===== src/rtl/switch_conditioner.sv =====
// Purpose: synchronise, debounce and edge-detect raw slide switches; publish change snapshots on a valid/ack port.
// Latency: 2 sync cycles + DEBOUNCE_TICKS sample ticks to SW_STABLE; pulses coincide with SW_STABLE; EVT_VALID one cycle later.
// Backpressure: none on the switch path; an unacked event is overwritten by the newest snapshot and EVT_OVERRUN latches.
module switch_conditioner #(
   parameter int N_SW           = 4,
   parameter int TICK_DIV       = 125000,
   parameter int DEBOUNCE_TICKS = 10
) (
   input  logic            CLOCK,
   input  logic            RESET,
   input  logic [N_SW-1:0] SWITCHES,
   output logic [N_SW-1:0] SW_STABLE,
   output logic [N_SW-1:0] SW_RISE,
   output logic [N_SW-1:0] SW_FALL,
   output logic            EVT_VALID,
   output logic [N_SW-1:0] EVT_DATA,
   input  logic            EVT_ACK,
   output logic            EVT_OVERRUN
);

   localparam int TW = (TICK_DIV > 1) ? $clog2(TICK_DIV) : 1;
   localparam int CW = (DEBOUNCE_TICKS > 0) ? $clog2(DEBOUNCE_TICKS + 1) : 1;
   localparam logic [TW-1:0] TICK_LAST = TW'(TICK_DIV - 1);
   localparam logic [CW-1:0] CNT_LAST  = CW'(DEBOUNCE_TICKS - 1);

   // two-flop synchroniser chain
   logic [N_SW-1:0] meta_d, meta_q;
   logic [N_SW-1:0] sync_d, sync_q;

   // shared sample-tick prescaler
   logic [TW-1:0]   tick_cnt_d, tick_cnt_q;
   logic            tick;

   // per-bit debounce state
   logic [N_SW-1:0][CW-1:0] cnt_d, cnt_q;
   logic [N_SW-1:0]         stable_d, stable_q;

   // registered edge pulses, aligned with the cycle SW_STABLE changes
   logic [N_SW-1:0] rise_d, rise_q;
   logic [N_SW-1:0] fall_d, fall_q;
   logic            chg;

   // event channel state
   logic            evt_vld_d, evt_vld_q;
   logic [N_SW-1:0] evt_dat_d, evt_dat_q;
   logic            evt_ovr_d, evt_ovr_q;

   // synchroniser next state: raw pins enter the first stage, first stage feeds the second
   always_comb begin
      meta_d = SWITCHES;
      sync_d = meta_q;
   end

   // prescaler: free-running count 0..TICK_DIV-1, tick on the terminal count
   always_comb begin
      tick       = (tick_cnt_q == TICK_LAST);
      tick_cnt_d = tick ? '0 : tick_cnt_q + TW'(1);
   end

   // debounce: any agreement clears the count; a disagreement must survive DEBOUNCE_TICKS ticks to be accepted
   always_comb begin
      stable_d = stable_q;
      cnt_d    = cnt_q;
      for (int i = 0; i < N_SW; i++) begin
         if (sync_q[i] == stable_q[i]) begin
            cnt_d[i] = '0;
         end else if (tick) begin
            if (cnt_q[i] >= CNT_LAST) begin
               stable_d[i] = sync_q[i];
               cnt_d[i]    = '0;
            end else begin
               cnt_d[i] = cnt_q[i] + CW'(1);
            end
         end
      end
   end

   // edge pulses registered alongside stable_q so they appear in the same cycle as the new level
   always_comb begin
      rise_d = stable_d & ~stable_q;
      fall_d = ~stable_d & stable_q;
   end

   // event channel: a change loads a snapshot; an unacked pending event gets overwritten and flags overrun
   always_comb begin
      chg       = |(rise_q | fall_q);
      evt_vld_d = evt_vld_q;
      evt_dat_d = evt_dat_q;
      evt_ovr_d = evt_ovr_q;
      if (chg) begin
         evt_vld_d = 1'b1;
         evt_dat_d = stable_q;
         if (evt_vld_q && !EVT_ACK) begin
            evt_ovr_d = 1'b1;
         end
      end else if (evt_vld_q && EVT_ACK) begin
         evt_vld_d = 1'b0;
         evt_ovr_d = 1'b0;
      end
   end

   // state registers, all cleared by the asynchronous active-low reset
   always_ff @(posedge CLOCK or negedge RESET) begin
      if (!RESET) begin
         meta_q     <= '0;
         sync_q     <= '0;
         tick_cnt_q <= '0;
         cnt_q      <= '0;
         stable_q   <= '0;
         rise_q     <= '0;
         fall_q     <= '0;
         evt_vld_q  <= 1'b0;
         evt_dat_q  <= '0;
         evt_ovr_q  <= 1'b0;
      end else begin
         meta_q     <= meta_d;
         sync_q     <= sync_d;
         tick_cnt_q <= tick_cnt_d;
         cnt_q      <= cnt_d;
         stable_q   <= stable_d;
         rise_q     <= rise_d;
         fall_q     <= fall_d;
         evt_vld_q  <= evt_vld_d;
         evt_dat_q  <= evt_dat_d;
         evt_ovr_q  <= evt_ovr_d;
      end
   end

   assign SW_STABLE   = stable_q;
   assign SW_RISE     = rise_q;
   assign SW_FALL     = fall_q;
   assign EVT_VALID   = evt_vld_q;
   assign EVT_DATA    = evt_dat_q;
   assign EVT_OVERRUN = evt_ovr_q;

endmodule

===== config.mk =====
export PLATFORM = ihp-sg13g2
export DESIGN_NAME = switch_conditioner
export DESIGN_NICKNAME = d
export VERILOG_FILES = /design/src/rtl/switch_conditioner.sv
export SDC_FILE = /design/constraint.sdc
export NUM_CORES = 1
export LEC_CHECK = 0
export BUFFER_PORTS_ARGS = -buffer_cell sg13g2_buf_2
export CORE_MARGIN = 20
export CORE_UTILIZATION = 53
export DETAILED_ROUTE_END_ITERATION = 6
export GPL_TIMING_DRIVEN = 0
export PLACE_DENSITY = 0.9
export SLEW_MARGIN = 10
export SYNTH_ARGS = -nofsm -noshare
export SYNTH_HDL_FRONTEND = slang
export SYNTH_SLANG_ARGS = --single-unit

===== constraint.sdc =====
create_clock -name CLOCK -period 1.1 [get_ports CLOCK]
set_input_delay 0.055 -clock CLOCK [delete_from_list [all_inputs] [get_ports CLOCK]]
set_output_delay 0.055 -clock CLOCK [all_outputs]
set_load 0.02 [all_outputs]

======== After elaboration in Yosys (flattened, before gate mapping) ========
Index checks and enable logic that the tools add are counted.
storage, ports and cells
  register bits after elaboration ......... 59
  latch bits .............................. 0
  memory bits (writable) .................. 0
  memory bits (read-only) ................. 0
  input port bits ......................... 7
  output and inout port bits .............. 18
  logic and storage cells ................. 72
  memories ................................ 0
operators by class
  add/sub/neg operators ................... 5
  multipliers ............................. 0
  divide/modulo/power cells ............... 0
  magnitude comparators ................... 4
  equal/unequal tests ..................... 6
  shift operators ......................... 0
  mux-type cells .......................... 29
  bitwise operators ....................... 5
  reductions and logical operators ........ 10
operator list
  kind                                                                     count
  4-bit two-way mux                                                        12
  17-bit by 1-bit adder with 17-bit output, second input constant          1
  17-bit == test, second input constant                                    1
  17-bit two-way mux                                                       1
  4-bit by 1-bit adder with 4-bit output, second input constant            4
  4-bit greater-or-equal comparator, second input constant                 4
  1-bit two-way mux                                                        16
  2-bit nonzero test                                                       5
  4-bit bitwise AND                                                        2
  4-bit inverter                                                           2
  1-bit == test                                                            4
  4-bit bitwise OR                                                         1
  4-bit OR reduction                                                       1
  1-bit logical AND                                                        2
  2-bit by 1-bit inequality test with 1-bit output, second input constant  1
  2-bit AND reduction                                                      1
  1-bit zero test                                                          1

======== Longest topological paths before layout ========
Gate-level depths: netlist (run 1).
  depth in word-level cells ............... 6
  mapped depth ............................ 6
  gate-level depth less buffers ........... 4

======== Worst setup path before layout (run 1) ========
OpenSTA, ideal clock, no wires.
  kind .................................... reg-to-reg
  from .................................... register tick_cnt_q[0]
  to ...................................... register stable_q[0] (netlist: SW_STABLE[0])
  setup time .............................. 0.123 ns
  data arrival time ....................... 0.990 ns
  required time ........................... 0.977 ns
  path slack .............................. -0.012 ns
  stages on the path, launching flop included .. 7
  buffers on the path ..................... 2
  period minus slack after synthesis ...... 1.112 ns
  cells stage by stage .................... dfrbpq_1 nand3_1 buf_4 or4_1 buf_4 nor3_2 mux2_1
on the way
  word-level cells in the longest chain between the ends .. 3
RTL lines
  what                    RTL line  text
  from (decl)             31        logic [TW-1:0] tick_cnt_d, tick_cnt_q;
  from (signal assigned)  118       tick_cnt_q <= tick_cnt_d;
  17-bit == test          56        tick = (tick_cnt_q == TICK_LAST);
  1-bit two-way mux       67        end else if (tick) begin
  1-bit two-way mux       65        if (sync_q[i] == stable_q[i]) begin
  to (signal assigned)    120       stable_q <= stable_d;
  to (decl)               36        logic [N_SW-1:0] stable_d, stable_q;
Every way passes these cells.
A chain may end at the register's enable or synchronous reset.

======== Worst setup path in the final report (run 1) ========
  from .................................... register tick_cnt_q[7]
  to ...................................... register stable_q[0] (netlist: SW_STABLE[0])
The elaborated chain is that of the path after synthesis.

==> flow_metrics.env, run 1 <==
export IMPL_cp_required_ps=1310
export IMPL_antenna_found_initial=0
export IMPL_first_pass_iters=4
export IMPL_drtAntennaViolNets=0
export IMPL_layout_commonest_cell="buf_1"
export IMPL_setup_ws_ps=-98.7
export IMPL_overflow=0
export IMPL_wl_um=12100
export IMPL_cpMaxStageDelayCell="or4_1"
export IMPL_ys_types=26
export IMPL_dpl_instance_area_um2=5520
export IMPL_max_cap_violations=0
export IMPL_worstSetupPathType="reg -> reg"
export IMPL_rsz0062_at_grt="yes"
export IMPL_syn_area_per_cell_um2=18.1
export IMPL_final_area_um2=6770
export IMPL_power_leakage_uw=0.211
export IMPL_skew_ps=8.24
export IMPL_clk_latency_ps=330
export IMPL_drc=0
export IMPL_fill_cells=367
export IMPL_n_antenna_cell=0
export IMPL_die_area_um2=19200
export IMPL_max_slew_margin_rel=0.890
export IMPL_htreeDepth=4
export IMPL_clockBufferDepth=2
export IMPL_dpl_hpwl_um=6850
export IMPL_worst_slew_pin_slew_ps=275
export IMPL_die_x_um=139
export IMPL_cts_buffers_inserted=17
export IMPL_final_cell_mix="55 x buf_1, 44 x dfrbpq_1, 39 x nand4_1, 35 x buf_2, 30 x inv_1"
export IMPL_core_area_um2=9250
export IMPL_synth_warnings=1
export IMPL_fin_crit_sh=1.09
export IMPL_violations="max-fanout violations, negative setup slack"
export IMPL_ys_ff_latch=59
export IMPL_avgRoutedWirePerCell_um=29.7
export IMPL_fin_crit_ps=1200
export IMPL_io_pins=25
export IMPL_instances_no_fill=407
export IMPL_gp_congestion=0.498
export IMPL_grt_use_total=0.0810
export IMPL_start_kind="register"
export IMPL_cp_cell_sequence="or2_1, or4_1, buf_8, buf_16, nor3_2, mux2_1"
export IMPL_vias=2846
export IMPL_grt_pass1_wl_um=17400
export IMPL_tns_ps=-1270
export IMPL_routed_via_density=6.99
export IMPL_cts_reportedPaths_clkPinSlew_ps=30
export IMPL_die_h_um=139
export IMPL_hold_viol_final=0
export IMPL_grt_max_degree=17
export IMPL_cts_tree="done"
export IMPL_fmax_ghz=0.834
export IMPL_io_buffer_count=24
export IMPL_synth_cells=285
export IMPL_synth_area_um2=5150
export IMPL_slew_viol_final=0
export IMPL_cts_sinks=59
export IMPL_cp_end_kind="register"
export IMPL_start_util=0.556
export IMPL_rows=25
export IMPL_dpl_cell_count=331
export IMPL_power_per_cell_area_nw_per_um2=696
export IMPL_hp_class="in -> async"
export IMPL_status="finished with violations"
export IMPL_drv_fanout=1
export IMPL_grt_pass1_vias=2587
export IMPL_vdd_drop_max_mv=6.85
export IMPL_critical_path_max_stage_delay_ps=270
export IMPL_nWellTaps=0
export IMPL_cts_root_buf="buf_4"
export IMPL_fin_nets=411
export IMPL_cp_max_fo=7
export IMPL_layout_drive_gt1_share=0.256
export IMPL_ys_seq_area_frac=0.562
export IMPL_area_growth_pct=31.7
export IMPL_cp_arrival_ps=1410
export IMPL_setup_violations=31
export IMPL_drt_iter0_drc=324
export IMPL_synth_nets=292
## report_power, final
part           internal [uW]  switching (uW)
Combinational           29.9            53.7
Clock                   1110             628
Sequential              2890            8.02
## kinds of logic after synthesis
| group | Yosys count | share of synthesized area |
|---|---|---|
| AND/OR/NAND/NOR | 154 | 0.291 |
| flip-flops | 59 | 0.562 |
| buffers and inverters | 35 | 0.0444 |
| XOR/XNOR | 18 | 0.0508 |
| AO/OA/AOI/OAI | 11 | 0.0236 |
| multiplexers | 8 | 0.0282 |
## Yosys cell counts
cell type | n | area [um^2]
dfrbpq_1 | 59 | 2890
nand4_1 | 39 | 425
inv_1 | 25 | 136
nor2_1 | 18 | 131
nand2_1 | 16 | 116
nor3_1 | 16 | 145
nor4_1 | 15 | 163
nand3_1 | 14 | 127
nand2b_1 | 13 | 118
and2_1 | 10 | 90.7
xnor2_1 | 9 | 131
xor2_1 | 9 | 131
mux2_1 | 8 | 145
o21ai_1 | 6 | 54.4
buf_1 | 5 | 36.3
a221oi_1 | 4 | 58.1
and4_1 | 3 | 43.5
buf_2 | 3 | 27.2
nor2b_1 | 3 | 27.2
buf_4 | 2 | 29.0
nor3_2 | 2 | 32.7
nor4_2 | 2 | 43.5
a21oi_1 | 1 | 9.07
and3_1 | 1 | 12.7
or2_1 | 1 | 9.07
or4_1 | 1 | 14.5
## through the flow
stage,total power [uW],util,hold slack (ps),setup slack [ps]
2_1_floorplan,2940,-,87.2,28.6
3_3_place_gp,2970,0.580,146,-122
3_5_place_dp,2990,0.597,146,-308
4_1_cts,4710,0.691,60.8,-63.7
5_1_grt,4810,0.732,69.2,-129
6_report,4720,0.732,87.0,-98.7
## layout make-up
class,count,area (um^2),share of cell area
Inverter,25,136,0.0201
Sequential cell,59,2920,0.431
Clock inverter,5,27.2,0.00402
Buffer,9,125,0.0185
Clock buffer,17,392,0.0578
Timing Repair Buffer,101,1010,0.149
Multi-Input combinational cell,191,2170,0.320
## path summary, 6_finish.rpt
| check | start | to | slack, ps | depth (start not counted) |
|---|---|---|---|---|
| max | tick_cnt_q[7] | SW_STABLE[0] | -100 | 6 |
| min | RESET | tick_cnt_q[16] | 90 | 2 |
| max reg2reg | tick_cnt_q[7] | SW_STABLE[0] | -100 | 6 |
| min reg2reg | meta_q[3] | sync_q[3] | 190 | 0 |
| max in group asynchronous | RESET | sync_q[1] | 540 | 4 |
| min in group CLOCK | SWITCHES[3] | meta_q[3] | 190 | 2 |
## critical path, delay by kind of cell, from the launching register on
family	cells	cell delay, ps
buffers and inverters	2	190
flip-flops	1	190
multiplexers	1	190
AND/OR/NAND/NOR	3	510
## routing by layer
layer / GRT usage / vias to the layer above / routed length, um
Metal4: 0.0128 / 7 / 1540
Metal5: 0 / - / 26
Metal2: 0.217 / 1297 / 6180
Metal1: - / 1312 / -
Metal3: 0.110 / 230 / 4330
## sequential cells by signal, summed over array words and instances (netlist names)
| register | count |
|---|---|
| SW_STABLE | 4 |
| SW_FALL | 4 |
| sync_q | 4 |
| EVT_OVERRUN | 1 |
| meta_q | 4 |
| EVT_VALID | 1 |
| tick_cnt_q | 17 |
| cnt_q | 16 |
| EVT_DATA | 4 |
| SW_RISE | 4 |
## repair_timing
action                                  CTS  global route
setup buffers                            26            29
endpoints found under the setup margin   38            38
gates resized for setup                  40            28
hold endpoints to repair                  6             0
pin swaps                                17            20
hold buffers                              5             0
Power figures use the tool's default switching activity.
==> inputs of run 2 (changes only) <==
--- a/config.mk
+++ b/config.mk
@@ -11,6 +11,7 @@
 export DETAILED_ROUTE_END_ITERATION = 6
 export GPL_TIMING_DRIVEN = 0
 export PLACE_DENSITY = 0.9
+export RECOVER_POWER = 100
 export SLEW_MARGIN = 10
 export SYNTH_ARGS = -nofsm -noshare
 export SYNTH_HDL_FRONTEND = slang
==> run 2 against run 1 <==
Compared with the run above:
- the flow still finishes with violations (max-fanout violations, negative setup slack)
- maximum frequency rose by 0.34%
- wire length fell by 0.12%
- count of clock-buffer cells in the layout did not move
- first-iteration DRC count rose by 17%
- utilization fell by 0.45 points
- combinational power fell by 0.6%
- critical path type unchanged
- largest cell class unchanged
==> flow_metrics.env, run 2 (synthesis gave the netlist of run 1 again) <==
export IMPL_status="finished with violations"
export IMPL_violations="max-fanout violations, negative setup slack"
export IMPL_cts_sinks=59
export IMPL_fin_crit_sh=1.09
export IMPL_critical_path_buf_inv_count=2
export IMPL_reg2reg_slack_ps=-90
export IMPL_vdd_drop_max_mv=11.3
export IMPL_max_cap_violations=0
export IMPL_drv_fanout=1
export IMPL_grt_pass1_wl_um=17400
export IMPL_final_cell_mix="74 x buf_1, 44 x dfrbpq_1, 39 x nand4_1, 30 x inv_1, 22 x buf_8"
export IMPL_max_slew_margin_rel=0.898
export IMPL_cp_max_fo=7
export IMPL_cts_reportedPaths_clkPinSlew_ps=30
export IMPL_cts_tree="done"
export IMPL_metal4_length_um=1570
export IMPL_rows=25
export IMPL_start_util=0.556
export IMPL_drtAntennaViolNets=0
export IMPL_wl_metal3_um=4320
export IMPL_fill_cells=385
export IMPL_reg2reg_from="tick_cnt_q[7]"
export IMPL_cp_end_kind="register"
export IMPL_gp_congestion=0.498
export IMPL_cts_buffers_inserted=17
export IMPL_layout_commonest_cell="buf_1"
export IMPL_path_delay_family="simple AND/OR/NAND/NOR gates"
export IMPL_grt_use_total=0.0810
export IMPL_core_area_um2=9250
export IMPL_wl_metal2_um=6150
export IMPL_setup_violations=30
export IMPL_dpl_instance_area_um2=5520
export IMPL_cp_arrival_ps=1410
export IMPL_start_kind="register"
export IMPL_fmax_ghz=0.837
export IMPL_nWellTaps=0
export IMPL_wl_um=12100
export IMPL_io_pins=25
export IMPL_top_regs="tick_cnt_q (17), cnt_q (16)"
export IMPL_htreeDepth=4
export IMPL_crit_path_start="tick_cnt_q[7]"
export IMPL_n_antenna_cell=0
export IMPL_critical_path_max_stage_delay_ps=270
export IMPL_cts_root_buf="buf_4"
export IMPL_instances_no_fill=407
export IMPL_layout_drive_gt1_share=0.204
export IMPL_largest_reg_flops=17
export IMPL_io_buffer_count=24
export IMPL_area_growth_pct=30.9
export IMPL_antenna_found_initial=0
export IMPL_routed_via_density=6.98
export IMPL_fin_total_pwr_uw=4720
export IMPL_skew_ps=7.87
export IMPL_rr_worst_depth=6
export IMPL_final_area_um2=6730
export IMPL_clk_latency_ps=340
export IMPL_die_area_um2=19200
export IMPL_fin_crit_ps=1190
export IMPL_die_x_um=139
export IMPL_regMostFlops="tick_cnt_q"
export IMPL_r2r_end="SW_STABLE[0]"
export IMPL_avgRoutedWirePerCell_um=29.6
export IMPL_grt_pass1_vias=2587
export IMPL_tns_ps=-1120
export IMPL_hold_viol_final=0
export IMPL_dpl_cell_count=331
export IMPL_setup_ws_ps=-94.6
export IMPL_cpMaxStageDelayCell="or4_1"
export IMPL_clockBufferDepth=2
export IMPL_worst_slew_pin_slew_ps=255
export IMPL_slew_viol_final=0
export IMPL_rsz0062_at_grt="yes"
export IMPL_cp_required_ps=1310
export IMPL_hp_class="in -> async"
export IMPL_worstSetupPathType="reg -> reg"
export IMPL_drt_iter0_drc=380
export IMPL_die_h_um=139
export IMPL_overflow=0
export IMPL_fin_nets=411
export IMPL_vias=2839
export IMPL_cp_cell_sequence="or2_1, or4_1, buf_8, buf_16, nor3_2, mux2_1"
export IMPL_drc=0
export IMPL_power_leakage_uw=0.209
export IMPL_grt_max_degree=17
export IMPL_power_per_cell_area_nw_per_um2=701
export IMPL_first_pass_iters=4
export IMPL_final_util=0.728
export IMPL_dpl_hpwl_um=6850
[run 2: cell types whose count changed in the layout (fill, tap and decap cells not counted)]
cell and change:
nor2_2 -1, nand2_1 +1, buf_1 +19, buf_2 -19
nor2_1 +1, nand2_2 -1
[run 2: timing repair]
item | CTS | global route
setup buffers | 26 | 29
endpoints found under the setup margin | 38 | 38
pin swaps | 17 | 20
hold endpoints to repair | 6 | 0
gates resized for setup | 40 | 28
hold buffers | 5 | 0
[run 2: layer usage]
| layer | track usage | up-vias | share of wire |
|---|---|---|---|
| Metal5 | 0 | - | 0.0012 |
| Metal4 | 0.0128 | 6 | 0.13 |
| Metal3 | 0.110 | 226 | 0.36 |
| Metal2 | 0.217 | 1296 | 0.51 |
| Metal1 | - | 1311 | - |
[run 2: metrics by stage]
| step | setup slack, ps | hold slack [ps] |
|---|---|---|
| 2_1_floorplan | 28.6 | 87.2 |
| 3_3_place_gp | -122 | 146 |
| 3_5_place_dp | -308 | 146 |
| 4_1_cts | -63.7 | 60.8 |
| 5_1_grt | -129 | 87.3 |
| 6_report | -94.6 | 83.6 |
[run 2: final cells by class]
type / instances / area, um^2 / area share
inverters: 25 / 136 / 0.0202
clock inverters: 5 / 27.2 / 0.00404
plain buffers: 9 / 125 / 0.0186
multi-input cells: 191 / 2160 / 0.321
clock buffers: 17 / 392 / 0.0582
repair buffers: 101 / 973 / 0.144
flip-flops and latches: 59 / 2920 / 0.433
[run 2: power by group]
group          switching [uW]  internal (uW)
sequential               7.94           2890
clock                     633           1110
combinational            53.6           29.6
[run 2: worst max-delay path by stage]
stage	to	slack (ps)	cells past startpoint
2_1_floorplan	SW_STABLE[0]	30	6
3_3_place_gp	cnt_q[4]	-120	6
3_5_place_dp	SW_STABLE[1]	-310	6
4_1_cts	SW_STABLE[1]	-60	7
5_1_grt	cnt_q[7]	-130	7
6_report	SW_STABLE[0]	-90	6
==> inputs of run 3 (changes only) <==
--- a/config.mk
+++ b/config.mk
@@ -7,10 +7,10 @@
 export LEC_CHECK = 0
 export BUFFER_PORTS_ARGS = -buffer_cell sg13g2_buf_2
 export CORE_MARGIN = 20
-export CORE_UTILIZATION = 53
+export CORE_UTILIZATION = 50
 export DETAILED_ROUTE_END_ITERATION = 6
 export GPL_TIMING_DRIVEN = 0
-export PLACE_DENSITY = 0.9
+export PLACE_DENSITY = 0.86
 export RECOVER_POWER = 100
 export SLEW_MARGIN = 10
 export SYNTH_ARGS = -nofsm -noshare
==> run 3 against run 2 <==
Compared with the run above:
- the flow still finishes with violations (max-fanout violations, negative setup slack)
- critical endpoint is now cnt_q[15]
- global-route usage is 0.93 points lower
- maximum frequency is 2.7% lower
- sequential share of layout area is 0.18 points higher
- power is 0.49% lower
==> flow_metrics.env, run 3 (synthesis gave the netlist of run 1 again) <==
export IMPL_status="finished with violations"
export IMPL_violations="max-fanout violations, negative setup slack"
export IMPL_power_per_cell_area_nw_per_um2=700
export IMPL_fin_crit_sh=1.12
export IMPL_die_h_um=141
export IMPL_layout_commonest_cell="dfrbpq_1"
export IMPL_htreeDepth=4
export IMPL_area_growth_pct=30.4
export IMPL_routed_via_density=6.98
export IMPL_p_int_uw=4030
export IMPL_r2r_end="cnt_q[15]"
export IMPL_antenna_found_initial=0
export IMPL_core_area_um2=9950
export IMPL_largest_reg_flops=17
export IMPL_slew_viol_final=0
export IMPL_worst_slew_pin_slew_ps=290
export IMPL_clk_latency_ps=330
export IMPL_final_cell_mix="43 x dfrbpq_1, 39 x nand4_1, 38 x buf_1, 31 x buf_2, 30 x inv_1"
export IMPL_cp_arrival_ps=1400
export IMPL_cts_tree="done"
export IMPL_rows=26
export IMPL_fin_crit_ps=1230
export IMPL_regMostFlops="tick_cnt_q"
export IMPL_nWellTaps=0
export IMPL_combinationalPowerShare=0.018
export IMPL_setup_ws_ps=-128
export IMPL_io_buffer_count=24
export IMPL_max_slew_margin_rel=0.884
export IMPL_gr_usage_metal4=0.00284
export IMPL_avgRoutedWirePerCell_um=29.0
export IMPL_fill_cells=415
export IMPL_grt_max_degree=17
export IMPL_switching_share=0.143
export IMPL_cts_sinks=59
export IMPL_first_pass_iters=4
export IMPL_cp_max_fo=8
export IMPL_hp_class="in -> async"
export IMPL_fin_total_pwr_uw=4700
export IMPL_grt_use_total=0.0717
export IMPL_p_switching_uw=672
export IMPL_cts_buffers_inserted=17
export IMPL_rsz0062_at_grt="yes"
export IMPL_vias=2723
export IMPL_power_frac_clock=0.366
export IMPL_cp_end_kind="register"
export IMPL_wl_um=11300
export IMPL_seqPwrFrac=0.617
export IMPL_drtAntennaViolNets=0
export IMPL_reg2reg_from="tick_cnt_q[2]"
export IMPL_grt_pass1_vias=2367
export IMPL_hold_viol_final=0
export IMPL_fin_nets=394
export IMPL_reg2reg_slack_ps=-130
export IMPL_vdd_drop_max_mv=6.79
export IMPL_skew_ps=4.61
export IMPL_start_util=0.517
export IMPL_tns_ps=-1240
export IMPL_rr_worst_depth=7
export IMPL_clockBufferDepth=2
export IMPL_drt_iter0_drc=167
export IMPL_drv_fanout=1
export IMPL_die_area_um2=20000
export IMPL_grt_pass1_wl_um=15700
export IMPL_max_cap_violations=0
export IMPL_n_antenna_cell=0
export IMPL_post_place_ws_ps=-287
export IMPL_dpl_hpwl_um=6940
export IMPL_gp_congestion=0.471
export IMPL_die_x_um=141
export IMPL_overflow=0
export IMPL_cp_required_ps=1280
export IMPL_layout_drive_gt1_share=0.282
export IMPL_start_kind="register"
export IMPL_top_regs="tick_cnt_q (17), cnt_q (16)"
export IMPL_drc=0
export IMPL_power_leakage_uw=0.261
export IMPL_grt_busiest_layer="Metal2"
export IMPL_whs_ps=82.9
export IMPL_setup_violations=21
export IMPL_cts_reportedPaths_clkPinSlew_ps=30
export IMPL_worstSetupPathType="reg -> reg"
export IMPL_metal3_usage=0.0978
export IMPL_io_pins=25
export IMPL_cts_root_buf="buf_4"
export IMPL_gr_usage_metal2=0.199
export IMPL_fmax_ghz=0.815
[run 3: cell types whose count changed in the layout (fill, tap and decap cells not counted), sizes merged]
cell and delta:
buf -17
[run 3: repair_timing]
action,in CTS,in global routing
pin swaps,13,31
endpoints found under the setup margin,42,35
hold buffers,5,0
setup buffers,15,21
gates resized for setup,46,33
cloned,0,0
endpoints found under the hold margin,6,0
[run 3: how the worst max path moves through the flow]
stage | endpoint | slack (ps) | startpoint | cells past startpoint
floorplan | SW_STABLE[0] | 30 | tick_cnt_q[0] | 6
global placement | SW_STABLE[1] | -100 | tick_cnt_q[15] | 5
detailed placement | cnt_q[5] | -290 | tick_cnt_q[16] | 7
CTS | SW_STABLE[1] | -70 | tick_cnt_q[2] | 7
global route | cnt_q[15] | -210 | tick_cnt_q[14] | 7
finish | cnt_q[15] | -130 | tick_cnt_q[2] | 7
[run 3: stage by stage]
step | utilization | area [um^2] | instances
6_report | 0.674 | 6710 | 390
2_1_floorplan | - | 5150 | 285
3_5_place_dp | 0.555 | 5520 | 331
4_1_cts | 0.636 | 6330 | 372
5_1_grt | 0.674 | 6710 | 390
3_3_place_gp | 0.539 | 5360 | 309
[run 3: power by group through the flow]
| stage | logic, uW | registers, uW | clock network (uW) |
|---|---|---|---|
| after CTS | 79.1 | 2900 | 1730 |
| after global routing | 88.3 | 2900 | 1820 |
| after detailed placement | 67.9 | 2920 | 0 |
| final | 82.8 | 2900 | 1720 |
| after floorplan | 16.8 | 2920 | 0 |
| after global placement | 52.2 | 2920 | 0 |
[run 3: critical path: stages, from the launching register on]
cell      delay, ps
dfrbpq_2        180
nand3_1          80
buf_4           100
nor4_2          170
buf_2           130
buf_8            80
nand4_1         120
a221oi_1        210
[run 3: cell type report]
class,count,area (um^2),share of cell area
flip-flops and latches,59,2920,0.435
multi-input cells,191,2170,0.324
repair buffers,85,938,0.140
clock buffers,17,392,0.0584
inverters,25,136,0.0203
plain buffers,8,123,0.0184
clock inverters,5,27.2,0.00406
[run 3: per-layer routing]
| metal | vias up | wire, um |
|---|---|---|
| Metal1 | 1277 | - |
| Metal5 | - | 1 |
| Metal2 | 1260 | 5930 |
| Metal4 | 2 | 1120 |
| Metal3 | 184 | 4250 |
